## src/rtl/data_path_mc_if.sv

```systemverilog
// Instruction handshake and memory request/acknowledge bus for data_path_mc.
// master = datapath side, slave = fetch/memory side.
interface data_path_mc_if #(
  parameter int DATA_W = 16,
  parameter int MEM_AW = 8
);
  logic              instr_valid;
  logic              instr_ready;
  logic [15:0]       instr;
  logic              mem_req;
  logic              mem_we;
  logic [MEM_AW-1:0] mem_addr;
  logic [DATA_W-1:0] mem_wdata;
  logic [DATA_W-1:0] mem_rdata;
  logic              mem_ack;

  modport master (
    input  instr_valid, instr, mem_rdata, mem_ack,
    output instr_ready, mem_req, mem_we, mem_addr, mem_wdata
  );
  modport slave (
    output instr_valid, instr, mem_rdata, mem_ack,
    input  instr_ready, mem_req, mem_we, mem_addr, mem_wdata
  );
endinterface

```

## src/rtl/data_path_mc.sv

```systemverilog
// Multi-cycle datapath: IDLE -> EXEC -> (MEM) -> WB, 8-entry register file.
// Optional overflow trap enabled by defining DATA_PATH_MC_OVF_TRAP_EN.
module data_path_mc #(
  parameter int DATA_W = 16,
  parameter int MEM_AW = 8,
  parameter int PC_W   = 8
) (
  input  logic              clk,
  input  logic              reset,
  data_path_mc_if.master    bus,
  output logic [DATA_W-1:0] out,
  output logic              done,
  output logic              redirect_valid,
  output logic [PC_W-1:0]   redirect_target,
  output logic              zero_flag,
  output logic              neg_flag,
`ifdef DATA_PATH_MC_OVF_TRAP_EN
  output logic              ovf_flag,
  output logic              trap
`else
  output logic              ovf_flag
`endif
);
  localparam int M = DATA_W - 1;

  typedef enum logic [1:0] {IDLE, EXEC, MEM, WB} state_t;
  state_t state;

  logic [15:0]             ir;
  logic [7:0][DATA_W-1:0]  rf;
  logic                    rdy, mem_req_q, mem_we_q;
  logic [MEM_AW-1:0]       mem_addr_q;
  logic [DATA_W-1:0]       mem_wdata_q, res;
  logic                    we_r, flag_r, out_r, ovf_r;
  logic [PC_W-1:0]         tgt_r;

  logic [3:0] op;
  logic [2:0] rd_a, rs1_a, rs2_a, shamt;
  logic [5:0] imm;
  logic [8:0] jt;
  assign op    = ir[3:0];
  assign rd_a  = ir[6:4];
  assign rs1_a = ir[9:7];
  assign rs2_a = ir[12:10];
  assign imm   = ir[15:10];
  assign shamt = ir[15:13];
  assign jt    = ir[12:4];

  logic [DATA_W-1:0] a, b, d, immz, x_res;
  logic              x_ovf, x_we, x_flag, x_out, x_br, x_mem;
  logic [PC_W-1:0]   x_tgt;
  logic [MEM_AW-1:0] x_addr;

  always_comb begin
    a      = rf[rs1_a];
    b      = rf[rs2_a];
    d      = rf[rd_a];
    immz   = DATA_W'(imm);
    x_res  = '0;
    x_ovf  = 1'b0;
    x_out  = 1'b1;
    x_br   = 1'b0;
    x_tgt  = PC_W'(imm);
    x_mem  = 1'b0;
    x_addr = MEM_AW'(a + immz);
    case (op)
      4'd0: begin x_res = a + b; x_ovf = (a[M] == b[M]) && (x_res[M] != a[M]); end
      4'd1: x_res = a << shamt;
      4'd2: x_res = a >> shamt;
      4'd3: begin x_res = a - b; x_ovf = (a[M] != b[M]) && (x_res[M] != a[M]); end
      4'd4: x_res = a & b;
      4'd5: x_res = a | b;
      4'd6: x_res = immz;
      4'd7: x_mem = 1'b1;
      4'd8: begin x_mem = 1'b1; x_res = d; end
      4'd9: begin x_res = a + immz; x_ovf = (a[M] == immz[M]) && (x_res[M] != a[M]); end
      4'd10: begin x_res = d; x_br = (d == '0); end
      4'd11: begin x_res = d - a; x_br = (d == a); end
      // jump has nothing to compare, so it reports a zero difference
      4'd12: begin x_br = 1'b1; x_tgt = PC_W'(jt); end
      default: x_out = 1'b0;
    endcase
    x_flag = (op <= 4'd6) || (op == 4'd9);
    x_we   = x_flag || (op == 4'd7);
`ifdef DATA_PATH_MC_OVF_TRAP_EN
    if (x_ovf) x_we = 1'b0;
`endif
  end

  assign bus.instr_ready = rdy;
  assign bus.mem_req     = mem_req_q;
  assign bus.mem_we      = mem_we_q;
  assign bus.mem_addr    = mem_addr_q;
  assign bus.mem_wdata   = mem_wdata_q;

  always_ff @(posedge clk or negedge reset) begin
    if (!reset) begin
      state           <= IDLE;
      ir              <= '0;
      rf              <= '0;
      rdy             <= 1'b0;
      mem_req_q       <= 1'b0;
      mem_we_q        <= 1'b0;
      mem_addr_q      <= '0;
      mem_wdata_q     <= '0;
      res             <= '0;
      we_r            <= 1'b0;
      flag_r          <= 1'b0;
      out_r           <= 1'b0;
      ovf_r           <= 1'b0;
      tgt_r           <= '0;
      out             <= '0;
      done            <= 1'b0;
      redirect_valid  <= 1'b0;
      redirect_target <= '0;
      zero_flag       <= 1'b0;
      neg_flag        <= 1'b0;
      ovf_flag        <= 1'b0;
`ifdef DATA_PATH_MC_OVF_TRAP_EN
      trap            <= 1'b0;
`endif
    end else begin
      done           <= 1'b0;
      redirect_valid <= 1'b0;
`ifdef DATA_PATH_MC_OVF_TRAP_EN
      trap           <= 1'b0;
`endif
      case (state)
        IDLE: begin
          rdy <= 1'b1;
          if (rdy && bus.instr_valid) begin
            ir    <= bus.instr;
            rdy   <= 1'b0;
            state <= EXEC;
          end
        end
        EXEC: begin
          res    <= x_res;
          we_r   <= x_we;
          flag_r <= x_flag;
          out_r  <= x_out;
          ovf_r  <= x_ovf;
          tgt_r  <= x_tgt;
          if (x_mem) begin
            state       <= MEM;
            mem_req_q   <= 1'b1;
            mem_we_q    <= (op == 4'd8);
            mem_addr_q  <= x_addr;
            mem_wdata_q <= d;
          end else begin
            state          <= WB;
            done           <= 1'b1;
            redirect_valid <= x_br;
`ifdef DATA_PATH_MC_OVF_TRAP_EN
            trap           <= x_ovf;
`endif
          end
        end
        MEM: begin
          // request fields stay frozen until the memory acknowledges
          if (bus.mem_ack) begin
            mem_req_q <= 1'b0;
            if (op == 4'd7) res <= bus.mem_rdata;
            state <= WB;
            done  <= 1'b1;
          end
        end
        WB: begin
          if (we_r)           rf[rd_a] <= res;
          if (out_r)          out <= res;
          if (redirect_valid) redirect_target <= tgt_r;
          if (flag_r) begin
            zero_flag <= (res == '0);
            neg_flag  <= res[M];
            ovf_flag  <= ovf_r;
          end
          rdy   <= 1'b1;
          state <= IDLE;
        end
        default: state <= IDLE;
      endcase
    end
  end
endmodule

```

## src/flat_wrapper.sv

```systemverilog
// flat-port wrapper written by rule: the top's interface ports become plain ports
module data_path_mc_flat 
#(
  parameter int DATA_W = 16,
  parameter int MEM_AW = 8,
  parameter int PC_W   = 8
)
  (clk, reset, out, done, redirect_valid, redirect_target, zero_flag, neg_flag, ovf_flag, bus_instr_valid, bus_instr, bus_mem_rdata, bus_mem_ack, bus_instr_ready, bus_mem_req, bus_mem_we, bus_mem_addr, bus_mem_wdata);
  data_path_mc_if #(.DATA_W(DATA_W), .MEM_AW(MEM_AW)) bus_i ();
  input  logic clk;
  input  logic reset;
  output logic [DATA_W-1:0] out;
  output logic done;
  output logic redirect_valid;
  output logic [PC_W-1:0] redirect_target;
  output logic zero_flag;
  output logic neg_flag;
  output logic ovf_flag;
  input wire logic [$bits(bus_i.instr_valid)-1:0] bus_instr_valid;
  input wire logic [$bits(bus_i.instr)-1:0] bus_instr;
  input wire logic [$bits(bus_i.mem_rdata)-1:0] bus_mem_rdata;
  input wire logic [$bits(bus_i.mem_ack)-1:0] bus_mem_ack;
  output wire logic [$bits(bus_i.instr_ready)-1:0] bus_instr_ready;
  output wire logic [$bits(bus_i.mem_req)-1:0] bus_mem_req;
  output wire logic [$bits(bus_i.mem_we)-1:0] bus_mem_we;
  output wire logic [$bits(bus_i.mem_addr)-1:0] bus_mem_addr;
  output wire logic [$bits(bus_i.mem_wdata)-1:0] bus_mem_wdata;
  assign bus_i.instr_valid = bus_instr_valid;
  assign bus_i.instr = bus_instr;
  assign bus_i.mem_rdata = bus_mem_rdata;
  assign bus_i.mem_ack = bus_mem_ack;
  assign bus_instr_ready = bus_i.instr_ready;
  assign bus_mem_req = bus_i.mem_req;
  assign bus_mem_we = bus_i.mem_we;
  assign bus_mem_addr = bus_i.mem_addr;
  assign bus_mem_wdata = bus_i.mem_wdata;
  data_path_mc #(.DATA_W(DATA_W), .MEM_AW(MEM_AW), .PC_W(PC_W)) u_core (.clk(clk), .reset(reset), .bus(bus_i), .out(out), .done(done), .redirect_valid(redirect_valid), .redirect_target(redirect_target), .zero_flag(zero_flag), .neg_flag(neg_flag), .ovf_flag(ovf_flag));
endmodule
```

## config.mk

```make
export PLATFORM = ihp-sg13g2
export DESIGN_NAME = data_path_mc_flat
export DESIGN_NICKNAME = d
export VERILOG_FILES = /design/src/rtl/data_path_mc_if.sv /design/src/rtl/data_path_mc.sv /design/src/flat_wrapper.sv
export SDC_FILE = /design/constraint.sdc
export NUM_CORES = 1
export LEC_CHECK = 0
export BUFFER_PORTS_ARGS = -buffer_cell sg13g2_buf_2
export CORE_MARGIN = 18
export CORE_UTILIZATION = 44
export CTS_BUF_LIST = sg13g2_buf_8
export CTS_CLUSTER_DIAMETER = 30
export CTS_CLUSTER_SIZE = 7
export DETAILED_ROUTE_END_ITERATION = 8
export PLACE_DENSITY = 0.6
export SYNTH_ARGS = -nofsm -noshare
export SYNTH_HDL_FRONTEND = slang
export SYNTH_SLANG_ARGS = --single-unit
export TNS_END_PERCENT = 30
```

## constraint.sdc

```tcl
create_clock -name clk -period 4.1 [get_ports clk]
set_input_delay 0.205 -clock clk [delete_from_list [all_inputs] [get_ports clk]]
set_output_delay 0.205 -clock clk [all_outputs]
set_load 0.02 [all_outputs]
```

==> results.md, run 1 <==
- The flow ran to the end, but the final reports show violations.
- The checks that failed: max-fanout violations.
- The total number of tap cells is 0.
- The mapped netlist covers 31,300 sq um.
- The CTS root buffer is buf_8.
- Setup violations remaining at the end of the flow were counted as 0.
- The worst setup slack for register-to-register paths is 0.79 ns.
- Global routing consumed, on the Metal2 layer, roughly a quarter of the routing resources.
- In this run the cell area measured after placement is around 31,000 sq um.
- The floorplan has 70 rows.
- Clock tree synthesis found a total of 230 sinks.
- In this run the remaining antenna-violating nets after routing total 0.
- The synthesis warning total is 1.
- The insertion delay to the later sink of the worst-skew pair is 0.34 ns.
- The clock-pin slew on the worst setup and hold paths is 0.02 ns.
- In this run the horizontal extent of the chip is 303 microns.
- The total die area is 91,500 sq um.
- The fraction of layout instances using a drive strength above 1 is a little over a tenth.
- The endpoint arrival time on the critical path is 3.50 ns.
- Synthesis produced around 1,800 cells.
- Across the VDD grid, the largest voltage drop is 8.00 mV.
- The sequential cells in the finished layout cover a total of 11,300 sq um.
- The number of max-cap violations is 0.
- The number of buffers between clock root and the deepest sink is 3.
- Routability-driven placement finished with a final weighted congestion of 0.570.
- The number of buffers added to fix hold violations after cts is 0.
- The critical path's largest stage delay is 0.30 ns.
- The post-route clock skew is 0.0160 ns.
- The type of the most critical hold path is input pin to flop.
- Leaving out fill and tap cells, the most frequent cell in the layout is mux2_1.
- In this run the static leakage power is 2490 nW.
- The worst setup path is captured at a flop.
- A synthesized cell averages approximately 17 sq um.
- At the pin with the least slew margin, the transition time is 0.963 ns.
- For this block, wires on Metal2 add up to 36.1 mm.
- The time the final worst path needs with I/O delays and setup is 3.31 ns.
- The first detailed-routing pass ran for 5 iterations.
- The signal on the critical path passes through buf_2 > buf_1 > mux4_1 > mux2_1 > buf_1 > inv_1 > a21oi_1 > o21ai_1 > nand4_1 > o21ai_1 > o21ai_1 > a21oi_1 > xor2_1 > nor2_1 > nor4_1 > a221oi_1.
- Power spread over the standard cell area amounts to 451 nW/um^2.
- TritonCTS created 77 clock buffers.
- The largest fanout on the critical path is 8.
- The initial antenna violation count is 0.
- The critical setup path kind is flop to flop.
- After detailed routing, the total wire length is 79.8 mm.
- The overall overflow remaining after global route is 0.
- The final-layout setup total negative slack is 0 ns.
- The core region area is ~70,000 sq um.
- Measured against its own limit, the worst slew margin works out to 61.6%.
- From synthesis to final layout, the design area changed by 7.56%.
- The clock tree from TritonCTS is built.
- The synthesis-stage register bit count is 230.
- The via count normalized by instance count is 7.50.
- For this run, the register share of the synthesized area comes to between 30 and 40%.
- The top cell types in the final layout, fill and taps aside, are mux2_1 (240), dfrbpq_1 (230), buf_1 (212), o21ai_1 (152), nor2_1 (123).
- The synthesized netlist contains 39 unique library cells.
- Setup repair after global routing left no endpoint under its margin.
- The first-pass GRT wire length is 118 mm.
- The layout has 4,093 filler cells.
- Post-CTS timing repair inserted 0 buffers for setup.
- Summing over every cut layer, the via total after detailed routing is 15,100.
- The slowest stage of the critical path is the nor4_1 cell.
- In this run the tool buffered the top-level ports with 91 buffer cells.
- The combined area of the multi-input logic cells is 17,300 sq um.
- The wire length per cell after detailed routing is 39.6 microns.
- The detailed placer's ending HPWL is 63.5 mm.
- Summing internal, switching and leakage power gives between 15 and 20 mW.
- The nature of the critical path startpoint is a flop.
- The DRC violation count after routing is 0.
- Counting every net in the synthesized netlist gives 1,844.
- The data required time at the worst endpoint is 4.29 ns.
- The depth of the CTS H-tree is 4.
- The Metal3 wire length is 37.6 mm.
- For this configuration, the core starts out at a cell density of 44.4%.
- The top achievable clock speed is 302 MHz.
- The pin count of the biggest net entering global routing is 17.
- The final layout contains 2,011 nets.
- The die height is a little over 300 microns.
- Global routing consumed, on the Metal4 layer, 0.916% of the routing resources.
- The via count of the first global-routing pass is 15,100.
- The global-route usage over all layers is approximately 11%.
- The flip-flop cell with the highest count after synthesis is dfrbpq_1.
- The number of hold violations in the final report was 0.
- The design area is 33,600 sq um.
- The most utilized layer in the global route result is Metal2.
- The share of the clock period used by the worst path after layout is 80.6%.
- The number of max-fanout violations in the final report is 1.
- Wire segments on Metal4 add up to 5.84 mm in the final route.
- The cell that appears most often on the critical path is o21ai_1.
- 0 antenna diodes ended up in the layout.
- The count of final max-slew check failures is 0.
- In this run, the number of DRC markers left after iteration 0 of detailed routing was 1,154.
- The quantity of gates resized following cts is 0.
- The total I/O pin count is 92.
- Global routing consumed, on the Metal3 layer, 18.9% of the routing resources.
power breakdown:
| part | internal, mW | total [mW] | switching [mW] |
|---|---|---|---|
| sequential | 4.20 | 4.74 | 0.548 |
| combinational | 3.55 | 7.99 | 4.44 |
| clock | 1.60 | 2.41 | 0.813 |
| total | 9.35 | 15.1 | 5.80 |
worst max-delay path, delay by kind of cell, from the launching register on:
family / cells / cell delay, ns
and+or+nand+nor: 3 / 0.60
DFF: 1 / 0.25
AOI/OAI and AO/OA: 6 / 0.89
muxes: 2 / 0.46
buffers and inverters: 4 / 0.82
xor gates and xnor gates: 1 / 0.15
per-layer routing:
layer   up-vias  part of all wire (%)
Metal3      680                    47
Metal2     7245                    45
Metal4       27                   7.3
Metal5        -                  0.43
Metal1     7165                     -
state kept, by name, indices dropped and copies added, names as in the netlist:
signal,cells
u_core.rf,128
u_core.bus.mem_wdata,16
u_core.ir,16
u_core.out,16
u_core.res,16
u_core.bus.mem_addr,8
u_core.redirect_target,8
u_core.tgt_r,8
u_core.state,2
u_core.bus.instr_ready,1
u_core.bus.mem_req,1
u_core.bus.mem_we,1
u_core.done,1
u_core.flag_r,1
u_core.neg_flag,1
u_core.out_r,1
u_core.ovf_flag,1
u_core.ovf_r,1
u_core.redirect_valid,1
u_core.we_r,1
u_core.zero_flag,1
cells by family after synthesis:
logic type / count (synthesis) / synth area share [%]
multiplexers: 334 / 25.3
flip-flops: 230 / 36.0
AO/OA/AOI/OAI: 403 / 13.4
AND/OR/NAND/NOR: 499 / 13.7
buffers and inverters: 276 / 8.46
XOR/XNOR: 66 / 3.06
final timing paths:
kind	from	to	cells past startpoint
worst max-delay path	u_core.ir[8]	u_core.res[14]	16
worst min-delay path	bus_instr[13]	u_core.ir[13]	2
worst max register to register	u_core.ir[8]	u_core.res[14]	16
worst min register to register	u_core.neg_flag	u_core.neg_flag	2
max in group asynchronous	reset	u_core.bus.mem_addr[6]	6
min in group asynchronous	reset	u_core.rf[46]	1
through the flow:
step           utilization, %  setup slack (ns)  instances  hold slack (ns)
2_1_floorplan               -              1.79       1808            0.262
3_3_place_gp             44.5             0.883       1896            0.274
3_5_place_dp             44.5             0.858       1896            0.277
4_1_cts                  47.8             0.852       2015           0.0220
5_1_grt                  47.8             0.487       2015         0.000176
6_report                 47.8             0.794       2015           0.0607
synthesized netlist by cell type (6+ instances only):
master      n  area, sq um
mux2_1    240         4350
dfrbpq_1  230        11300
o21ai_1   152         1380
buf_1     145         1050
nor2_1    123          893
a21oi_1   121         1100
nand2_1   118          856
mux4_1     93         3540
a221oi_1   63          914
inv_1      50          272
xnor2_1    49          711
nor2b_1    42          381
nor3_1     41          372
a21o_1     38          483
buf_2      37          336
nand3_1    37          336
and2_1     34          308
nand2b_1   34          308
a22oi_1    26          282
buf_4      19          276
nand4_1    19          207
xor2_1     17          247
buf_8      16          377
nor4_1     13          142
nand3b_1   10          127
or2_1       9         81.6
buf_16      7          318
and3_1      6         76.2
final cells by class:
class | instances | area share [%]
Multi-Input combinational cell | 1302 | 51.6
Sequential cell | 230 | 33.5
Clock inverter | 31 | 0.594
Timing Repair Buffer | 312 | 7.27
Inverter | 52 | 0.853
Clock buffer | 88 | 6.17
(Power assumes the default switching activity.)
==> run 2, diff against run 1 <==
==> constraint.sdc (replaced) <==
create_clock -name clk -period 3.3 [get_ports clk]
set_input_delay 0.165 -clock clk [delete_from_list [all_inputs] [get_ports clk]]
set_output_delay 0.165 -clock clk [all_outputs]
set_load 0.02 [all_outputs]
==> results.md, run 2 (synthesis gave the netlist of run 1 again) <==
- The flow ran to the end, but the final reports show violations.
- The final reports fail on max-fanout violations.
- The remaining antenna violation count after routing is 0.
- Setup repair after global routing left no endpoint under its margin.
- The combinational cell fraction of total power is 51.5%.
- The share of the clock period used by the worst path after layout is between 90 and 100%.
- The count of buffer and inverter cells on the critical path is 1.
- The count of final max-slew check failures was 0.
- The final setup violation count is 0.
- The flow inserted 0 tap cells.
- The number of cells on the worst reg-to-reg path is 14.
- For hold timing, the worst endpoint is u_core.ir[9].
- The number of max-fanout violations in the final report came to 1.
- The congestion estimate from routability-driven global placement came to approximately 0.56.
- TritonCTS built the clock tree.
- The post-route clock skew is about 0.022 ns.
- The initial standard-cell utilization of the core is 44.4%.
- In this run the horizontal extent of the chip is just over 300 microns.
- The library cells used most frequently in the layout, excluding fill and tap cells, are mux2_1 (240), dfrbpq_1 (230), buf_1 (226), o21ai_1 (152), nor2_1 (123).
- The power spent charging and discharging nets is around 7.4 mW.
- The total setup buffers inserted after CTS is 0.
- Summed over all layers, the global routing overflow is 0.
- The post-route netlist has 12.0% of its cells at a drive strength greater than 1.
- The quantity of gates resized following cts is 0.
- The via count normalized by instance count is roughly 7.4.
- The depth of the CTS H-tree is 4.
- Buffers placed on the I/O ports in this run total 91.
- The clock share of power is a little under a fifth.
- Along the worst hold path, the cell count comes to 2.
- The sequential cells in the finished layout cover a total of 11,300 sq um.
- The critical path is of the flop to flop type.
- Counting the buffers created by CTS gives around 90.
- 0 antenna diodes ended up in the layout.
- The via count of the first global-routing pass was 15,300.
- The overall via count from detail_route is between 15,000 and 20,000.
- The family of cells with the greatest summed delay on the critical path is compound AO/OA/AOI/OAI gates.
- The floorplan row count is 70.
- The die height is 303 microns.
- The nature of the critical path startpoint is a flop.
- The transition at the pin with the smallest max-transition slack is approximately 0.74 ns.
- The cell occurring most often along the worst timing path is o21ai_1.
- Of the total power, the share spent switching nets is 37.9%.
- The root buffer cell chosen for the clock tree is buf_8.
- The worst setup slack for register-to-register paths is 0.24 ns.
- Max-cap violations in this run came to 0.
- The number of buffers between clock root and the deepest sink is 3.
- The first global-routing pass estimated 120 mm of wire.
- The slowest stage of the critical path is the dfrbpq_1 cell.
- The worst hold path startpoint is bus_instr[9].
- The floorplan step defined a die boundary enclosing around 92,000 sq um.
- After legalization and detailed placement, the total HPWL measured approximately 64 mm.
- The worst-case IR drop observed on VDD is 11.2 mV.
- The endpoint of the most critical register-to-register path is u_core.res[14].
- The time the final worst path needs with I/O delays and setup is a little over 3 ns.
- For this design the ratio of total power to cell area is 564 nW/um^2.
- The critical path endpoint category is a flop.
- The register with the most flip-flops in the layout has 128 of them.
- The initial antenna violation count is 0.
- Sequential cells account for 30.3% of the total power.
- The fill cell instance count of the final layout is 4,036.
- The type of the most critical hold path is input pin to flop.
- The core region area is 70,400 sq um.
- The later pin in the worst-skew pair is clocked with a latency of 0.36 ns.
- The tightest hold margin is 0.0460 ns.
- The combined area of the multi-input logic cells is 17,300 sq um.
- The clock-pin slew on the worst setup and hold paths is 0.03 ns.
- The count of routing violations after the opening detailed-route iteration is 1,158.
- The net total in the final layout is 2,061.
- The launching point of the worst reg2reg path is u_core.ir[10].
- The register with the most flip-flops is u_core.rf.
- For this design, the CTS-stage hold fixing added 14 buffers.
- During I/O placement, the number of pins put on the boundary was 92.
- The wire length per cell after detailed routing is 39.2 microns.
- Summed over all cells, the static leakage comes to approximately 2400 nW.
- The pin count of the biggest net entering global routing is 17.
- The number of hold violations in the final report is 0.
- Summed over all layers, the routed wires come to 81.4 mm.
- Cell internal power was estimated by the tool at 12.1 mW.
- Leaving out fill and tap cells, the most frequent cell in the layout is mux2_1.
- Compared with the post-synthesis result, the final layout area differs by 10.7%.
- The final-layout setup total negative slack is 0 ns.
- The first TritonRoute pass finished after 5 iterations.
- The critical path's largest stage delay is 0.37 ns.
- STA puts the critical path data required time at between 3 and 4 ns.
- The headroom to the max-slew limit is 70.5%.
- Data on the critical path arrives at its endpoint at approximately 3.3 ns.
- The share of the core filled with cells is slightly below 50%.
- In this run the worst path has a maximum fanout of 8.
- In the routed design, unresolved DRC markers number 0.
- The critical path goes through buf_1 > mux4_1 > mux2_1 > nand2b_1 > a21oi_2 > o21ai_1 > nor4_2 > nor3_1 > or4_1 > o21ai_1 > a21oi_1 > xnor2_1 > a22oi_1 > a221oi_1.
- The clock drives 230 sinks.
- In the global route stage, overall resource usage came out at 11.4%.
- The top achievable clock speed is between 300 and 400 MHz.
run 2: cell count changes in the layout (fill, tap and decap cells not counted), sizes merged:
cell and change:
inv +5, dlygate4sd3 +15, buf +43
run 2: worst max-delay path by stage:
| stage | from | to | slack, ns | cells past startpoint |
|---|---|---|---|---|
| 2_1_floorplan | u_core.ir[7] | u_core.ovf_r | 0.99 | 17 |
| 3_3_place_gp | u_core.ir[10] | u_core.res[14] | 0.40 | 14 |
| 3_5_place_dp | u_core.ir[8] | u_core.res[15] | 0.29 | 16 |
| 4_1_cts | u_core.ir[8] | u_core.res[15] | 0.31 | 16 |
| 5_1_grt | u_core.ir[8] | u_core.res[15] | 0.01 | 16 |
| 6_report | u_core.ir[10] | u_core.res[14] | 0.24 | 14 |
run 2: worst reg2reg max path: stages, from the launching register on:
cell and delay [ns]:
dfrbpq_1 0.37, buf_1 0.25, mux4_1 0.21, mux2_1 0.22
nand2b_1 0.13, a21oi_2 0.14, o21ai_1 0.21, nor4_2 0.32
nor3_1 0.11, or4_1 0.25, o21ai_1 0.16, a21oi_1 0.17
xnor2_1 0.12, a22oi_1 0.11, a221oi_1 0.15
run 2: metrics by stage:
stage	setup slack (ns)	total power, mW	area (sq um)	instances
after floorplan	0.991	13.6	31300	1808
after global placement	0.397	15.6	31600	1920
after detailed placement	0.293	15.8	31600	1920
after CTS	0.307	19.3	34600	2077
after global routing	0.0145	20.6	34600	2078
final	0.238	19.5	34600	2078
run 2: final cells by class:
type | instances | share of cell area (%)
flip-flops and latches | 230 | 32.6
clock inverters | 36 | 0.776
clock buffers | 107 | 7.29
multi-input cells | 1302 | 50.1
repair buffers | 351 | 8.41
inverters | 52 | 0.829
run 2: power by group through the flow:
stage | combinational, mW | clock [mW] | sequential (mW)
floorplan | 7.92 | 0 | 5.71
global placement | 9.74 | 0 | 5.91
detailed placement | 9.82 | 0 | 5.93
CTS | 9.88 | 3.56 | 5.91
global route | 10.8 | 3.72 | 6.02
finish | 10.0 | 3.56 | 5.91
run 2: metal layers:
| metal | up-vias | routed length [microns] | global-route usage [%] |
|---|---|---|---|
| Metal5 | - | 229 | 0.0222 |
| Metal4 | 27 | 5510 | 0.564 |
| Metal3 | 704 | 38000 | 19.0 |
| Metal2 | 7304 | 37700 | 27.0 |
| Metal1 | 7287 | - | - |
==> run 3, diff against run 2 <==
--- a/config.mk
+++ b/config.mk
@@ -5,12 +5,12 @@
 export SDC_FILE = /design/constraint.sdc
 export NUM_CORES = 1
 export LEC_CHECK = 0
+export ABC_AREA = 1
 export BUFFER_PORTS_ARGS = -buffer_cell sg13g2_buf_2
 export CORE_MARGIN = 18
 export CORE_UTILIZATION = 44
 export CTS_BUF_LIST = sg13g2_buf_8
 export CTS_CLUSTER_DIAMETER = 30
-export CTS_CLUSTER_SIZE = 7
 export DETAILED_ROUTE_END_ITERATION = 8
 export PLACE_DENSITY = 0.6
 export SYNTH_ARGS = -nofsm -noshare
==> results.md, run 3 <==
- Sequential cells were found to cover about 38% of the synthesized design area.
- The total setup buffers inserted after CTS is 0.
- Synthesis produced 2,330 cells.
- The fraction of layout instances using a drive strength above 1 is between 10 and 15%.
- The die height is 296 microns.
- The time the final worst path needs with I/O delays and setup is around 3 ns.
- The flip-flop cell with the highest count after synthesis is dfrbpq_1.
- In the layout the commonest cells are nand2_1 (455), o21ai_1 (365), dfrbpq_1 (230), inv_1 (225), buf_1 (222).
- The number of max-fanout violations in the final report is 1.
- Setup repair after global routing left no endpoint under its margin.
- The register with the most flip-flops is u_core.rf.
- The die is 296 microns wide.
- In this run the core area contains 68 standard-cell rows.
- The total I/O pin count is 92.
- Summing over every cut layer, the via total after detailed routing is ~18,000.
- The global-route usage over all layers is between 10% and 20%.
- In this run the worst hold path is classified as input pin to flop.
- The number of distinct library cells after synthesis is 37.
- The combined area of all synthesized cells is 29,700 sq um.
- The HPWL after detailed placement is 67.3 mm.
- The tightest hold margin is 0.0411 ns.
- For this run, the number of Yosys warnings is 1.
- The first-pass GRT wire length is 126 mm.
- Setup violations remaining at the end of the flow were counted as 0.
- The worst setup path is captured at a flop.
- The critical path's slowest cell is dfrbpq_1.
- The number of diodes added for antenna fixing is 0.
- The pin count of the biggest net entering global routing is 17.
- The share of the core filled with cells is 50.1%.
- For the pin with the worst max-slew slack, the measured transition is 0.906 ns.
- After the first detailed-routing iteration, the DRC count stood at 1,423.
- Across the routed clock network, the largest skew measured is 0.0120 ns.
- The DRC violation count after routing is 0.
- The share of the clock period used by the worst path after layout is 91.4%.
- The flow inserted 0 tap cells.
- The clock tree from TritonCTS is built.
- The count of final max-slew check failures is 0.
- Dividing the detail-routed wire length by the instance count gives 32.1 microns.
- The commonest cells after synthesis are nand2_1 (455), o21ai_1 (365), dfrbpq_1 (230).
- Counting the buffers created by CTS gives 86.
- The most repeated cell in the gate-level netlist after synthesis is nand2_1.
- The number of flip-flops under the largest register name is roughly 130.
- By area the synthesized netlist is led by dfrbpq_1 (38%), o21ai_1 (11%), nand2_1 (11%), a21oi_1 (5.5%), nand3_1 (4.6%).
- The initial antenna violation count is 0.
- The depth of the worst register-to-register path is 25.
- The via count of the first global-routing pass came to 17,000.
- Data arrives at the worst endpoint at roughly 3.3 ns.
- Leaving out fill and tap cells, the most frequent cell in the layout is nand2_1.
- The cell sitting at the root of the clock tree is a buf_8.
- The synthesis-stage register bit count is 230.
- The first TritonRoute pass finished after 5 iterations.
- In this run the worst path has a maximum fanout of 7.
- The checks that failed: max-fanout violations.
- In this run the tightest slew margin relative to its limit is 63.9%.
- Counting every net in the synthesized netlist gives 2,366.
- The dominant cell type by area after synthesis is dfrbpq_1.
- The flow ran to the end, but the final reports show violations.
- The aggregate routed wire length is 85.1 mm.
- Averaged over all synthesized cells, the footprint is 12.7 sq um.
- In this run the deepest clock path goes through 3 buffers.
- Counting the fill cells in the layout gives 4,120.
- The area growth from synthesis to layout is 12.5%.
- The area share of the largest cell type after synthesis is 37.9%.
- The insertion delay to the later sink of the worst-skew pair is 0.34 ns.
- The cell that appears most often on the critical path is nand2_2.
- For this design, the sink count on the clock tree is 230.
- The critical setup path kind is flop to flop.
- Once the floorplan was initialized, standard cells occupied 44.6% of the core.
- The number of buffer cells added on primary ports is 91.
- The largest single stage delay on the critical path is 0.35 ns.
- The top achievable clock speed is 331 MHz.
- The worst hold path passes through 3 cells.
- The net total in the final layout is around 2,600.
- The overall overflow remaining after global route is 0.
- The clock tree synthesis step divided the H-tree into 4 levels.
- STA puts the critical path data required time at ~3.5 ns.
- The number of hold violations in the final report is 0.
- In this run the standard cell core region covers 66,600 sq um.
- The final weighted congestion of routability-driven global placement is 0.576.
- The die covers 87,500 sq um.
- Max-cap violations in this run came to 0.
- The clock-pin slew on the worst setup and hold paths is 0.02 ns.
- In the routed layout, each cell is associated on average with a via count of between 6 and 7.
- Once detail routing completed, the nets flagged for antenna violations numbered 0.
- The worst setup path is launched from a flop.
- Summed over all failing endpoints, the final setup total negative slack is 0 ns.
run 3: metrics by stage:
stage,cells,instance area (sq um),setup slack [ns]
after floorplan,2330,29700,0.997
after global placement,2490,30400,0.248
after detailed placement,2490,30400,0.231
after CTS,2650,33400,0.213
after global routing,2650,33400,0.0242
final,2650,33400,0.283
run 3: routing by layer:
metal | wire length, microns | up-vias | GRT usage [%] | part of all wire (%)
Metal1 | - | 8542 | - | -
Metal3 | 39400 | 933 | 20.9 | 46
Metal4 | 7270 | 49 | 1.51 | 8.5
Metal2 | 37700 | 8259 | 28.2 | 44
Metal5 | 727 | - | 0.225 | 0.85
run 3: timing repair:
action | in CTS | in global routing
hold buffers | 16 | 0
endpoints found under the setup margin | 0 | 4
endpoints found under the hold margin | 16 | 0
resized for setup | 0 | 2
run 3: cells by family (layout without fill, tap and decap cells):
kind of cell | Yosys count | count (layout) | synth area share [%]
compound gates | 646 | 646 | 20.7
buf+inv | 399 | 719 | 11.2
simple gates | 1032 | 1032 | 29.0
mux | 8 | 8 | 0.489
xor+xnor | 15 | 15 | 0.733
flops | 230 | 230 | 37.9
run 3: layout make-up:
type / instances / area, sq um / share of cell area (%)
multi-input combinational: 1701 / 15100 / 45.3
sequential: 230 / 11300 / 33.7
timing repair buffer: 345 / 2850 / 8.54
clock buffer: 105 / 2480 / 7.41
inverter: 230 / 1440 / 4.30
clock inverter: 39 / 250 / 0.750
run 3: final timing paths:
kind / from / end / slack (ns)
max in group asynchronous: reset / u_core.rf[17] / 2.05
min in group asynchronous: reset / u_core.zero_flag / 0.10
hold reg to reg: u_core.redirect_target[1] / u_core.redirect_target[1] / 0.29
setup reg to reg: u_core.ir[9] / u_core.res[14] / 0.28
hold / removal: bus_instr_valid / u_core.state[0] / 0.04
setup / recovery: u_core.ir[9] / u_core.res[14] / 0.28
run 3: worst max-delay path, delay by kind of cell (launching register included):
kind	cells	cell delay (ns)
xor+xnor	1	0.16
compound gates	2	0.22
buf+inv	1	0.21
simple gates	21	1.97
flops	1	0.35
Power of run 3 is not shown: default switching activity piles up to over one toggle a cycle in this logic, so the estimate is an artifact.
